$ cat config.mk
export PLATFORM = ihp-sg13g2
export DESIGN_NAME = fsm_ctrl_timed_flat
export DESIGN_NICKNAME = d
export VERILOG_FILES = /design/src/rtl/fsm_ctrl_pkg.sv /design/src/rtl/fsm_ctrl_timed_if.sv /design/src/rtl/fsm_timer.sv /design/src/rtl/fsm_ctrl_timed.sv /design/src/flat_wrapper.sv
export SDC_FILE = /design/constraint.sdc
export NUM_CORES = 1
export LEC_CHECK = 0
export BUFFER_PORTS_ARGS = -buffer_cell sg13g2_buf_2
export CORE_MARGIN = 25
export CORE_UTILIZATION = 45
export CTS_CLUSTER_SIZE = 7
export DETAILED_ROUTE_END_ITERATION = 12
export PLACE_DENSITY = 0.62
export SLEW_MARGIN = 20
export SYNTH_ARGS = -nofsm -noshare
export SYNTH_HDL_FRONTEND = slang
export SYNTH_SLANG_ARGS = --single-unit
$ cat constraint.sdc
create_clock -name clk -period 1.4 [get_ports clk]
set_input_delay 0.21 -clock clk [delete_from_list [all_inputs] [get_ports clk]]
set_output_delay 0.21 -clock clk [all_outputs]
set_load 0.1 [all_outputs]
$ cat src/rtl/fsm_ctrl_pkg.sv
// Shared types for the timed run/stop controller.
// State encodings match the legacy out_signal mapping so downstream decoders are unchanged.
package fsm_ctrl_pkg;

  localparam int unsigned STATE_W = 2;
  localparam int unsigned CMD_W   = 2;

  typedef enum logic [STATE_W-1:0] {
    IDLE  = 2'b00,
    RUN   = 2'b01,
    STOP  = 2'b10,
    FAULT = 2'b11
  } state_t;

  typedef enum logic [CMD_W-1:0] {
    CMD_NOP   = 2'b00,
    CMD_RUN   = 2'b01,
    CMD_STOP  = 2'b10,
    CMD_ABORT = 2'b11
  } cmd_t;

endpackage

$ cat src/rtl/fsm_ctrl_timed_if.sv
// Host <-> controller bundle: command handshake, liveness/acknowledge inputs, status outputs.
//   master: host side (drives cmd_valid/cmd/heartbeat/fault_clr)
//   slave : controller side (drives cmd_ready/state_out/busy/timeout_flag)
interface fsm_ctrl_timed_if;
  import fsm_ctrl_pkg::*;

  logic               cmd_valid;
  logic [CMD_W-1:0]   cmd;
  logic               cmd_ready;
  logic               heartbeat;
  logic               fault_clr;
  logic [STATE_W-1:0] state_out;
  logic               busy;
  logic               timeout_flag;

  modport master (
    output cmd_valid, cmd, heartbeat, fault_clr,
    input  cmd_ready, state_out, busy, timeout_flag
  );

  modport slave (
    input  cmd_valid, cmd, heartbeat, fault_clr,
    output cmd_ready, state_out, busy, timeout_flag
  );

endinterface

$ cat src/rtl/fsm_timer.sv
// Shared up-counter for the RUN watchdog and the STOP drain phase.
//   clk, reset_n : clock / async active-low reset
//   i_clr        : synchronous clear (wins over enable)
//   i_en         : count enable
//   i_term       : terminal value to compare against
//   o_at_term_c  : combinational, count == i_term
module fsm_timer #(
  parameter int unsigned TIMER_W = 16
) (
  input  logic               clk,
  input  logic               reset_n,
  input  logic               i_clr,
  input  logic               i_en,
  input  logic [TIMER_W-1:0] i_term,
  output logic               o_at_term_c
);

  logic [TIMER_W-1:0] r_count;

  // Counter never wraps in use: the controller clears it on the terminal compare.
  always_ff @(posedge clk or negedge reset_n) begin
    if (!reset_n) begin
      r_count <= '0;
    end else if (i_clr) begin
      r_count <= '0;
    end else if (i_en) begin
      r_count <= r_count + TIMER_W'(1);
    end
  end

  assign o_at_term_c = (r_count == i_term);

endmodule

$ cat src/rtl/fsm_ctrl_timed.sv
// Run/stop control FSM with command handshake, RUN watchdog, timed STOP drain and latched FAULT.
//   clk, reset_n : clock / async active-low reset
//   bus (slave)  : cmd_valid/cmd/cmd_ready handshake, heartbeat, fault_clr,
//                  state_out/busy/timeout_flag status (cmd_ready is combinational from state)
module fsm_ctrl_timed
  import fsm_ctrl_pkg::*;
#(
  parameter int unsigned TIMER_W     = 16,
  parameter int unsigned RUN_TIMEOUT = 1000,
  parameter int unsigned STOP_HOLD   = 4
) (
  input  logic             clk,
  input  logic             reset_n,
  fsm_ctrl_timed_if.slave  bus
);

  localparam longint unsigned TIMER_SPAN = 64'd1 << TIMER_W;
  localparam logic [TIMER_W-1:0] RUN_TERM  = TIMER_W'(RUN_TIMEOUT - 1);
  localparam logic [TIMER_W-1:0] STOP_TERM = TIMER_W'(STOP_HOLD - 1);

  // Reject parameter values the counter cannot represent.
  generate
    if (RUN_TIMEOUT < 2 || 64'(RUN_TIMEOUT) >= TIMER_SPAN) begin : g_bad_run_timeout
      $error("fsm_ctrl_timed: RUN_TIMEOUT out of range");
    end
    if (STOP_HOLD == 0 || 64'(STOP_HOLD) >= TIMER_SPAN) begin : g_bad_stop_hold
      $error("fsm_ctrl_timed: STOP_HOLD out of range");
    end
  endgenerate

  state_t             r_state;
  logic               r_busy;
  logic               r_timeout_flag;
  state_t             w_state_nxt;
  logic               w_tflag_nxt;
  logic               w_tmr_clr;
  logic               w_tmr_en;
  logic               w_at_term;
  logic               w_ready;
  logic               w_accept;
  cmd_t               w_cmd;
  logic [TIMER_W-1:0] w_term;

  assign w_ready  = (r_state == IDLE) || (r_state == RUN);
  assign w_accept = bus.cmd_valid && w_ready;
  assign w_cmd    = cmd_t'(bus.cmd);
  assign w_term   = (r_state == STOP) ? STOP_TERM : RUN_TERM;

  fsm_timer #(.TIMER_W(TIMER_W)) u_timer (
    .clk         (clk),
    .reset_n     (reset_n),
    .i_clr       (w_tmr_clr),
    .i_en        (w_tmr_en),
    .i_term      (w_term),
    .o_at_term_c (w_at_term)
  );

  // State and status registers; status tracks the next state so it lines up with state_out.
  always_ff @(posedge clk or negedge reset_n) begin
    if (!reset_n) begin
      r_state        <= IDLE;
      r_busy         <= 1'b0;
      r_timeout_flag <= 1'b0;
    end else begin
      r_state        <= w_state_nxt;
      r_busy         <= (w_state_nxt == RUN) || (w_state_nxt == STOP);
      r_timeout_flag <= w_tflag_nxt;
    end
  end

  // Next state and timer control. RUN priority: ABORT > STOP > restart > expiry.
  always_comb begin
    w_state_nxt = r_state;
    w_tflag_nxt = r_timeout_flag;
    w_tmr_clr   = 1'b0;
    w_tmr_en    = 1'b0;
    case (r_state)
      IDLE: begin
        w_tmr_clr = 1'b1;
        if (w_accept && w_cmd == CMD_RUN) begin
          w_state_nxt = RUN;
        end else if (w_accept && w_cmd == CMD_ABORT) begin
          w_state_nxt = FAULT;
          w_tflag_nxt = 1'b0;
        end
      end
      RUN: begin
        if (w_accept && w_cmd == CMD_ABORT) begin
          w_state_nxt = FAULT;
          w_tflag_nxt = 1'b0;
          w_tmr_clr   = 1'b1;
        end else if (w_accept && w_cmd == CMD_STOP) begin
          w_state_nxt = STOP;
          w_tmr_clr   = 1'b1;
        end else if (bus.heartbeat || (w_accept && w_cmd == CMD_RUN)) begin
          w_tmr_clr   = 1'b1;
        end else if (w_at_term) begin
          w_state_nxt = FAULT;
          w_tflag_nxt = 1'b1;
          w_tmr_clr   = 1'b1;
        end else begin
          w_tmr_en    = 1'b1;
        end
      end
      STOP: begin
        if (w_at_term) begin
          w_state_nxt = IDLE;
          w_tmr_clr   = 1'b1;
        end else begin
          w_tmr_en    = 1'b1;
        end
      end
      FAULT: begin
        w_tmr_clr = 1'b1;
        if (bus.fault_clr) begin
          w_state_nxt = IDLE;
          w_tflag_nxt = 1'b0;
        end
      end
      default: begin
        w_state_nxt = IDLE;
        w_tflag_nxt = 1'b0;
        w_tmr_clr   = 1'b1;
      end
    endcase
  end

  assign bus.cmd_ready    = w_ready;
  assign bus.state_out    = r_state;
  assign bus.busy         = r_busy;
  assign bus.timeout_flag = r_timeout_flag;

endmodule

$ cat src/flat_wrapper.sv
// flat-port wrapper written by rule: the top's interface ports become plain ports
module fsm_ctrl_timed_flat import fsm_ctrl_pkg::*;
#(
  parameter int unsigned TIMER_W     = 16,
  parameter int unsigned RUN_TIMEOUT = 1000,
  parameter int unsigned STOP_HOLD   = 4
)
  (clk, reset_n, bus_cmd_valid, bus_cmd, bus_heartbeat, bus_fault_clr, bus_cmd_ready, bus_state_out, bus_busy, bus_timeout_flag);
  fsm_ctrl_timed_if bus_i ();
  input  logic clk;
  input  logic reset_n;
  input wire logic [$bits(bus_i.cmd_valid)-1:0] bus_cmd_valid;
  input wire logic [$bits(bus_i.cmd)-1:0] bus_cmd;
  input wire logic [$bits(bus_i.heartbeat)-1:0] bus_heartbeat;
  input wire logic [$bits(bus_i.fault_clr)-1:0] bus_fault_clr;
  output wire logic [$bits(bus_i.cmd_ready)-1:0] bus_cmd_ready;
  output wire logic [$bits(bus_i.state_out)-1:0] bus_state_out;
  output wire logic [$bits(bus_i.busy)-1:0] bus_busy;
  output wire logic [$bits(bus_i.timeout_flag)-1:0] bus_timeout_flag;
  assign bus_i.cmd_valid = bus_cmd_valid;
  assign bus_i.cmd = bus_cmd;
  assign bus_i.heartbeat = bus_heartbeat;
  assign bus_i.fault_clr = bus_fault_clr;
  assign bus_cmd_ready = bus_i.cmd_ready;
  assign bus_state_out = bus_i.state_out;
  assign bus_busy = bus_i.busy;
  assign bus_timeout_flag = bus_i.timeout_flag;
  fsm_ctrl_timed #(.TIMER_W(TIMER_W), .RUN_TIMEOUT(RUN_TIMEOUT), .STOP_HOLD(STOP_HOLD)) u_core (.clk(clk), .reset_n(reset_n), .bus(bus_i));
endmodule
# After elaboration in Yosys (flattened, before gate mapping)
# Index checks and enable logic that the tools add are counted.
# totals
output_inout_bits,5
wordCells,62
in_bits,7
reg_bits,20
# classes
addsub,1
muxes,30
eq_ne,15
reduce_logical,12
# ops
op,n
$mux W16,2
$add A16 B1 Y16 const B,1
$eq A16 B16 Y1,1
$mux W2,8
$mux W1,15
$eq A2 B2 Y1 const B,5
$mux W10,1
$ne A3 B3 Y1 const B,3
$pmux W2 S4,1
$reduce_and A7 Y1,1
$eq A2 B1 Y1 const B,3
$ne A2 B2 Y1 const B,3
$pmux W1 S3,2
$logic_and A1 B1 Y1,4
$logic_or A1 B1 Y1,3
$reduce_bool A3 Y1,1
$logic_not A2 Y1,1
$pmux W1 S2,1
$reduce_bool A2 Y1,1
$reduce_or A2 Y1,1

# Logic depth before layout (Yosys ltp)
# Gate-level depths: netlist (run 1).
# logic_depth
depth_word,11
mapped_depth,8
depth_no_buf,5

# Cells and area by module
# From an unflattened synthesis (run 1), not the netlist that was laid out.
# hier_totals
hier_cells,136
area_unflattened_um2,2257.1
# modules_own_cells
mod,area_each_um2,seq_area_each_um2,n_inst,cells_per_inst
fsm_timer,1721.9,783.8,1,100
fsm_ctrl_timed,535.2,196.0,1,36

# Worst setup path before layout (run 1)
# OpenSTA, ideal clock, no wires.
# synth_path
path_type,register to register
startpoint,"register u_core.r_state[1], in the netlist u_core.bus.state_out[1]"
endpoint,"register u_core.r_busy, in the netlist u_core.bus.busy"
arrival_time_ns,1.284
path_stages_with_launch,7
t_required_ns,1.272
path_buffers,1
period_less_slack_ns,1.413
path_slack_ns,-0.013
path_cell_list,dfrbpq_1 -> buf_8 -> nor2b_2 -> nand3_1 -> or2_1 -> a221oi_1 -> xnor2_1
# synth_between
elab_chain_cells,11
word_cells_on_any_way,24
classes_between,eq/ne (6); mux (10); reduce/logical (8)
# synth_lines
item,line_no,rtl
start: declaration,fsm_ctrl_timed.sv:31,state_t r_state;
start signal: assignment,fsm_ctrl_timed.sv:65,r_state <= w_state_nxt;
"parallel branches: the longest is 8 deep, another holds $eq A16 B16 Y1",-,
$pmux W2 S4 (*),fsm_ctrl_timed.sv:77,case (r_state)
$eq A2 B1 Y1 or $eq A2 B2 Y1 (tied branches),fsm_ctrl_timed.sv:66,r_busy <= (w_state_nxt == RUN) || (w_state_nxt == STOP);
$logic_or A1 B1 Y1 (*),fsm_ctrl_timed.sv:66,
end signal: assignment,fsm_ctrl_timed.sv:66,
end: declaration,fsm_ctrl_timed.sv:32,logic r_busy;
# Mark *: on every way between the ends.
# A chain may end at the register's enable or synchronous reset.

# Worst setup path after layout (run 1)
# layout_path
startpoint,register u_core.u_timer.r_count[5]
endpoint,register u_core.u_timer.r_count[5]
# layout_between
elab_chain_cells,7
word_cells_on_any_way,15
classes_between,add/sub (1); eq/ne (1); mux (12); reduce/logical (1)
# layout_lines
item,line_no,rtl
start: declaration,fsm_timer.sv:18,logic [TIMER_W-1:0] r_count;
start signal: assignment,fsm_timer.sv:27,r_count <= r_count + TIMER_W'(1);
$eq A16 B16 Y1,fsm_timer.sv:31,assign o_at_term_c = (r_count == i_term);
$mux W1,"fsm_ctrl_timed.sv:97, fsm_ctrl_timed.sv:106",
$mux W1,fsm_ctrl_timed.sv:95,end else if (bus.heartbeat || (w_accept && w_cmd == CMD_RUN)) begin
$mux W1,fsm_ctrl_timed.sv:92,end else if (w_accept && w_cmd == CMD_STOP) begin
$mux W1,fsm_ctrl_timed.sv:88,if (w_accept && w_cmd == CMD_ABORT) begin
$pmux W1 S3 or $pmux W1 S2 (tied branches),fsm_ctrl_timed.sv:77,
$mux W16 or $reduce_bool A2 Y1 (tied branches),-,
# Parallel ways exist; a longest one is shown, timed or not. The select of a mux whose other input is x is not followed.

==> out/summary.txt, run 1 <==
wire per inst = 23.1 um
fin nets = 135
synth warn = 1
num ports = 12
crit path DAT = 1.33 ns
CTS tree = built
final setup vio count = 0
DRT iter0 DRCs = 58
area of the core = 0.00423 mm2
FP Rows = 17
Post-DRT Antenna Nets = 0
status = finished clean
type of origin of the critical path = register
htree depth = 2
Final Max Slew Viols = 0
die area = 0.0136 mm2
top-count cell post-synth = dfrbpq_1
post-CTS sizing = 0
Final Total Pwr = 0.00159 W
final worst setup slack = 0.152 ns
HP Class = in -> async
R2R Path Start = u_core.u_timer.r_count[5]
# DRC = 0
fillcell total = 256
Final min period = 1.25 ns
synth cell count leaders = dfrbpq_1 (20), nor2_1 (11), nor2_2 (10), xor2_1 (10), nand2_1 (8)
synthesized flop and latch total = 20
Hold Buf Count CTS = 0
R2R setup slack = 0.15 ns
DIE WIDTH = 117 um
Gate Count Post-Synth = 109
Bufs on Longest Clock Path = 2
Seq/Total Area, Yosys = 49.1%
top_reg_cell synth = dfrbpq_1
Total GRT Usage = 3.31%
synth top area cells = dfrbpq_1 (49%), xor2_1 (7.3%), nor2_2 (5.5%)
Post-DP HPWL = 2300 um
fmax = 802 MHz
P&R area growth vs syn = 5.46%
maxcap violations = 0
clk_skew = 0.00875 ns
Num CTS Buffers = 5
max-fanout violation count = 0
Worst Setup Path Type = reg -> reg
maximum VDD drop = 2810 uV
setup TNS = 0 ns
leakage = 138 nW
TAP cells = 0
gr ovfl total = 0
initial antenna violation count = 0
Hold Vio Cnt, Final = 0
vias in the first global route = 873
Synth top area share = 49.1%
Post-CTS Setup Bufs = 0
First-pass DRT Iterations = 4
Synth Area per Inst = 18.3 um2
wl on Metal2 = 1590 um
first-pass GRT wire length = 5080 um
Critical Path End Type = register
antenna diode count = 0
RSZ-0062 raised after global routing = false
DIE HEIGHT = 117 um
syn_nets = 116
vias per inst = 6.33
clock latency at the later pin of the worst-skew pair = 0.19 ns
Metal3 WL = 1370 um
initial core utilization = 47.2%
pre-CTS setup slack = 0.129 ns
PwrDens = 758 mW/mm2
Crit path required time = 1.48 ns
number of cells on the worst reg-to-reg path = 6
Unique masters post-synth = 25
crit path max fanout = 8
largest net degree at the start of global routing = 9
drt total wl = 2980 um
fraction of layout cells with a size suffix above 1 = 26.4%
cell area after synthesis = 0.00199 mm2
CTS Root Buffer Type = buf_2
Routability Congestion = 0.491
number of vias after detailed routing = 817
reg2reg end = u_core.u_timer.r_count[5]
clock sinks = 20
port buffer count = 11
Slew @ Worst Pin = 0.218 ns
Rel. slew slack = 91.3%
leading area contributor after synthesis = dfrbpq_1
crit share post-route = 89.1%
Clock transition at path regs = 0.06 ns
DR WL Metal4 = 31 um
==> cell families (layout without fill, tap and decap cells) <==
| kind of cell | after synthesis | in the layout | synth area share [%] |
|---|---|---|---|
| DFF | 20 | 20 | 49.1 |
| AOI/OAI and AO/OA | 10 | 10 | 4.91 |
| buffers and inverters | 6 | 26 | 5.64 |
| xor gates and xnor gates | 16 | 16 | 11.6 |
| and+or+nand+nor | 57 | 57 | 28.7 |
==> sequential cells by signal, indices dropped and copies added (netlist names) <==
signal                   flops
u_core.u_timer.r_count      16
u_core.bus.busy              1
u_core.bus.state_out         2
u_core.bus.timeout_flag      1
==> through the flow <==
step	cells	hold WS (ns)	instance area (um2)	util, %
floorplan	109	0.297	2000	-
global placement	121	0.322	2030	48.1
detailed placement	121	0.307	2030	48.1
CTS	129	0.223	2100	49.7
global route	129	0.211	2100	49.8
finish	129	0.226	2100	49.8
==> layout make-up <==
class | count | area, um2 | share of cell area (%)
flip-flops and latches | 20 | 982 | 46.7
multi-input cells | 83 | 904 | 43.0
repair buffers | 16 | 140 | 6.64
clock buffers | 8 | 67.1 | 3.19
inverters | 2 | 10.9 | 0.518
==> layer usage <==
layer,share of wire [%],track usage [%],vias to the layer above
Metal1,-,-,425
Metal2,53,8.18,387
Metal3,46,5.36,5
Metal4,1.0,0,0
Metal5,0,0,-
==> worst max-delay path: stages (launching register included) <==
cell and delay, ns:
dfrbpq_1 0.25, and4_2 0.24, nand4_1 0.12, a21oi_1 0.14, or2_2 0.16, buf_2 0.15
nor2_1 0.06
==> how the worst max path moves through the flow <==
stage                                    from                          to  slack, ns  depth (start not counted)
floorplan             u_core.bus.state_out[0]  u_core.u_timer.r_count[12]        0.1                          7
global placement    u_core.u_timer.r_count[5]   u_core.u_timer.r_count[4]       0.18                          6
detailed placement  u_core.u_timer.r_count[5]   u_core.u_timer.r_count[5]       0.13                          6
CTS                 u_core.u_timer.r_count[5]   u_core.u_timer.r_count[4]       0.11                          6
global route        u_core.u_timer.r_count[5]   u_core.u_timer.r_count[4]       0.03                          6
finish              u_core.u_timer.r_count[5]   u_core.u_timer.r_count[5]       0.15                          6
==> cells in the final DEF (no fill, tap or decap), types with 2 or more instances in the layout <==
cell type  synthesis  routed
or2_1              3       2
inv_1              2       2
nand2b_1           2       2
o21ai_1            4       4
buf_2              1      18
nand3b_1           2       2
and4_1             3       3
nand2_1            8       8
dfrbpq_1          20      19
nor2_1            11      11
xnor2_1            6       6
buf_1              0       6
nor2_2            10      10
xor2_1            10      10
a21oi_1            4       4
and2_1             2       2
nor4_2             2       2
nand3_1            6       6
nand4_1            5       5
==> report_power, final <==
part           total, W  internal (W)  switching, W
combinational  0.000471      0.000127      0.000345
clock          0.000213     0.0000948      0.000118
sequential     0.000909      0.000863     0.0000461
total           0.00159       0.00108      0.000508
(Power assumes the default switching activity.)
==> run 2: changes to the inputs <==
--- a/config.mk
+++ b/config.mk
@@ -5,13 +5,14 @@
 export SDC_FILE = /design/constraint.sdc
 export NUM_CORES = 1
 export LEC_CHECK = 0
-export BUFFER_PORTS_ARGS = -buffer_cell sg13g2_buf_2
 export CORE_MARGIN = 25
 export CORE_UTILIZATION = 45
 export CTS_CLUSTER_SIZE = 7
 export DETAILED_ROUTE_END_ITERATION = 12
-export PLACE_DENSITY = 0.62
+export DONT_BUFFER_PORTS = 1
+export PLACE_DENSITY = 0.58
 export SLEW_MARGIN = 20
 export SYNTH_ARGS = -nofsm -noshare
 export SYNTH_HDL_FRONTEND = slang
+export SYNTH_HIERARCHICAL = 1
 export SYNTH_SLANG_ARGS = --single-unit
==> out/summary.txt, run 2 <==
placed cell count = 175 (+45%)
leakage = 141 nW (+1.7%)
antenna diode count = 0 (unchanged)
clock sinks = 20 (unchanged)
synth top area cells = dfrbpq_1 (43%), xnor2_1 (17%), nor2_1 (6.4%)
Seq/Total Area, Yosys = 43.4% (-5.7 points)
R2R Path Start = u_core/bus.state_out[0]
initial antenna violation count = 0 (unchanged)
Critical Path End Type = register
# DRC = 0 (unchanged)
most common cell after layout, fill and taps aside = buf_1
Hold Buf Count CTS = 0 (unchanged)
clk_skew = 0.00347 ns (-0.00527 ns)
reg2reg end = u_core/u_timer/r_count[10]
DIE HEIGHT = 121 um (+3.7%)
DIE WIDTH = 121 um (+3.7%)
vias in the first global route = 1042 (+19%)
Clock transition at path regs = 0.04 ns (-0.02 ns)
htree depth = 2 (unchanged)
FP Rows = 18 (+1)
pre-CTS setup slack = -0.193 ns (-0.322 ns)
Worst Setup Path Type = reg -> reg
fraction of layout cells with a size suffix above 1 = 13.4% (-13 points)
fin nets = 192 (+42%)
drt total wl = 3790 um (+27%)
Total GRT Usage = 4.03% (+0.73 points)
top-count cell post-synth = xnor2_1
First-pass DRT Iterations = 4 (unchanged)
PwrDens = 694 mW/mm2 (-8.3%)
CP startpoint = u_core/bus.state_out[0]
status = finished, violations left
top_reg_cell synth = dfrbpq_1
Num CTS Buffers = 5 (unchanged)
Unique masters post-synth = 30 (+20%)
Crit path required time = 1.47 ns (about the same)
Synth Area per Inst = 16.6 um2 (-9.3%)
Post-DP HPWL = 2960 um (+29%)
maxcap violations = 0 (unchanged)
clock latency at the later pin of the worst-skew pair = 0.19 ns (about the same)
P&R area growth vs syn = 19.7%
maximum VDD drop = 5100 uV (+82%)
fmax = 645 MHz (-20%)
area of the core = 0.00477 mm2 (+13%)
Top reg by flops = u_core/u_timer/r_count
leading area contributor after synthesis = dfrbpq_1
HP Class = in -> async
DR WL Metal4 = 111 um (+260%)
number of flip-flops in the largest register = 16 (unchanged)
final setup vio count = 17 (+17)
Final min period = 1.55 ns (+0.303 ns)
gr ovfl total = 0 (unchanged)
type of origin of the critical path = register
Synth top area share = 43.4% (-5.7 points)
Rel. slew slack = 77.8% (-14 points)
first-pass GRT wire length = 6300 um (+24%)
synthesized flop and latch total = 20 (unchanged)
Metal3 WL = 1560 um (+14%)
wire per inst = 20.3 um (-12%)
largest net degree at the start of global routing = 21 (+12)
synth cell count leaders = xnor2_1 (27), dfrbpq_1 (20), nor2_1 (20)
num ports = 12 (unchanged)
Routability Congestion = 0.472 (-3.8%)
TAP cells = 0 (unchanged)
most frequent cells in the layout = buf_1 (33), xnor2_1 (27), nor2_1 (20)
R2R setup slack = -0.15 ns (-0.30 ns)
max-fanout violation count = 0 (unchanged)
Hold Vio Cnt, Final = 0 (unchanged)
synth warn = 5 (+4)
CTS tree = built
Gate Count Post-Synth = 136 (+25%)
number of cells on the worst reg-to-reg path = 14 (+8)
non-filler instance count after layout = 186 (+44%)
Final Max Slew Viols = 0 (unchanged)
crit path DAT = 1.62 ns (+0.29 ns)
cell area after synthesis = 0.00226 mm2 (+13%)
Worst Setup EP = u_core/u_timer/r_count[10]
final worst setup slack = -0.150 ns (-0.303 ns)
failing checks = setup timing
port buffer count = 0 (-11)
Slew @ Worst Pin = 0.558 ns (+0.340 ns)
CTS Root Buffer Type = buf_4
crit share post-route = 111% (+22 points)
wl on Metal2 = 2110 um (+33%)
Post-DRT Antenna Nets = 0 (unchanged)
number of vias after detailed routing = 1012 (+24%)
initial core utilization = 47.3% (+0.15 points)
crit path max fanout = 7 (-1)
DRT iter0 DRCs = 89 (+53%)
vias per inst = 5.44 (-14%)
fillcell total = 265 (+3.5%)
die area = 0.0146 mm2 (+7.4%)
RSZ-0062 raised after global routing = true
Bufs on Longest Clock Path = 2 (unchanged)
run 2: cell count changes after synthesis, sizes merged, moves of 4 or more:
| cell | previous run | this run |
|---|---|---|
| xnor2 | 6 | 27 |
| xor2 | 10 | 2 |
| inv | 2 | 8 |
| nor3 | 0 | 6 |
| mux2 | 0 | 4 |
run 2: worst min path at each step:
stage          depth (start not counted)    start                    endpoint  slack [ns]
2_1_floorplan                          0  reset_n             u_core/bus.busy        0.31
6_report                               0  reset_n  u_core/u_timer/r_count[11]        0.11
4_1_cts                                0  reset_n  u_core/u_timer/r_count[11]        0.11
3_3_place_gp                           0  reset_n  u_core/u_timer/r_count[11]        0.32
3_5_place_dp                           0  reset_n  u_core/u_timer/r_count[11]        0.32
5_1_grt                                0  reset_n  u_core/u_timer/r_count[11]        0.10
run 2: cells by family after synthesis:
kind of cell	Yosys count	synth area share [%]
other	2	0.643
buffers and inverters	13	4.58
flip-flops	20	43.4
AND/OR/NAND/NOR	59	25.1
multiplexers	4	3.22
AO/OA/AOI/OAI	9	4.42
XOR/XNOR	29	18.6
run 2: area by class of cell:
class	count	area (um2)	share of cell area, %
clock buffer	8	94.3	3.49
inverter	8	45.4	1.68
timing repair buffer	39	336	12.4
tie	10	72.6	2.69
sequential	20	983	36.4
multi-input combinational	101	1170	43.3
run 2: per-stage QoR:
step | hold slack, ns | util [%] | total power (W) | instance area [um2] | setup TNS, ns
after floorplan | 0.307 | - | 0.00140 | 2330 | -5.48
after global placement | 0.320 | 53.3 | 0.00152 | 2540 | -0.679
after detailed placement | 0.319 | 53.3 | 0.00154 | 2540 | -1.84
after CTS | 0.115 | 56.4 | 0.00189 | 2690 | -1.35
after global routing | 0.101 | 56.7 | 0.00198 | 2700 | -3.71
final | 0.115 | 56.7 | 0.00188 | 2700 | -1.64
run 2: worst max-delay path, stage by stage, from the launching register on:
cell and delay [ns]:
dfrbpq_2 0.19, nand2b_1 0.07, buf_4 0.11, xnor2_1 0.10, nand4_1 0.15, nor4_2 0.19
a21o_1 0.13, inv_2 0.04, nand4_1 0.04, buf_4 0.11, nor3_2 0.04, buf_1 0.08
buf_1 0.07, xnor2_1 0.09, nor2_1 0.05
run 2: what timing repair did:
item / 4_1_cts / 5_1_grt
resized for setup: 7 / 2
setup buffers: 2 / 1
pin swaps: 0 / 2
endpoints found under the setup margin: 17 / 19
run 2: per-layer routing:
metal | vias to the layer above | global-route usage, % | part of all wire [%]
Metal2 | 435 | 10.5 | 56
Metal4 | 0 | 0.131 | 2.9
Metal1 | 557 | - | -
Metal3 | 20 | 6.06 | 41
Metal5 | - | 0 | 0
run 2: report_power, final:
group	total (W)	internal [W]	switching (W)
clock	0.000294	0.000155	0.000138
combinational	0.000659	0.000246	0.000413
sequential	0.000923	0.000857	0.0000660
total	0.00188	0.00126	0.000617
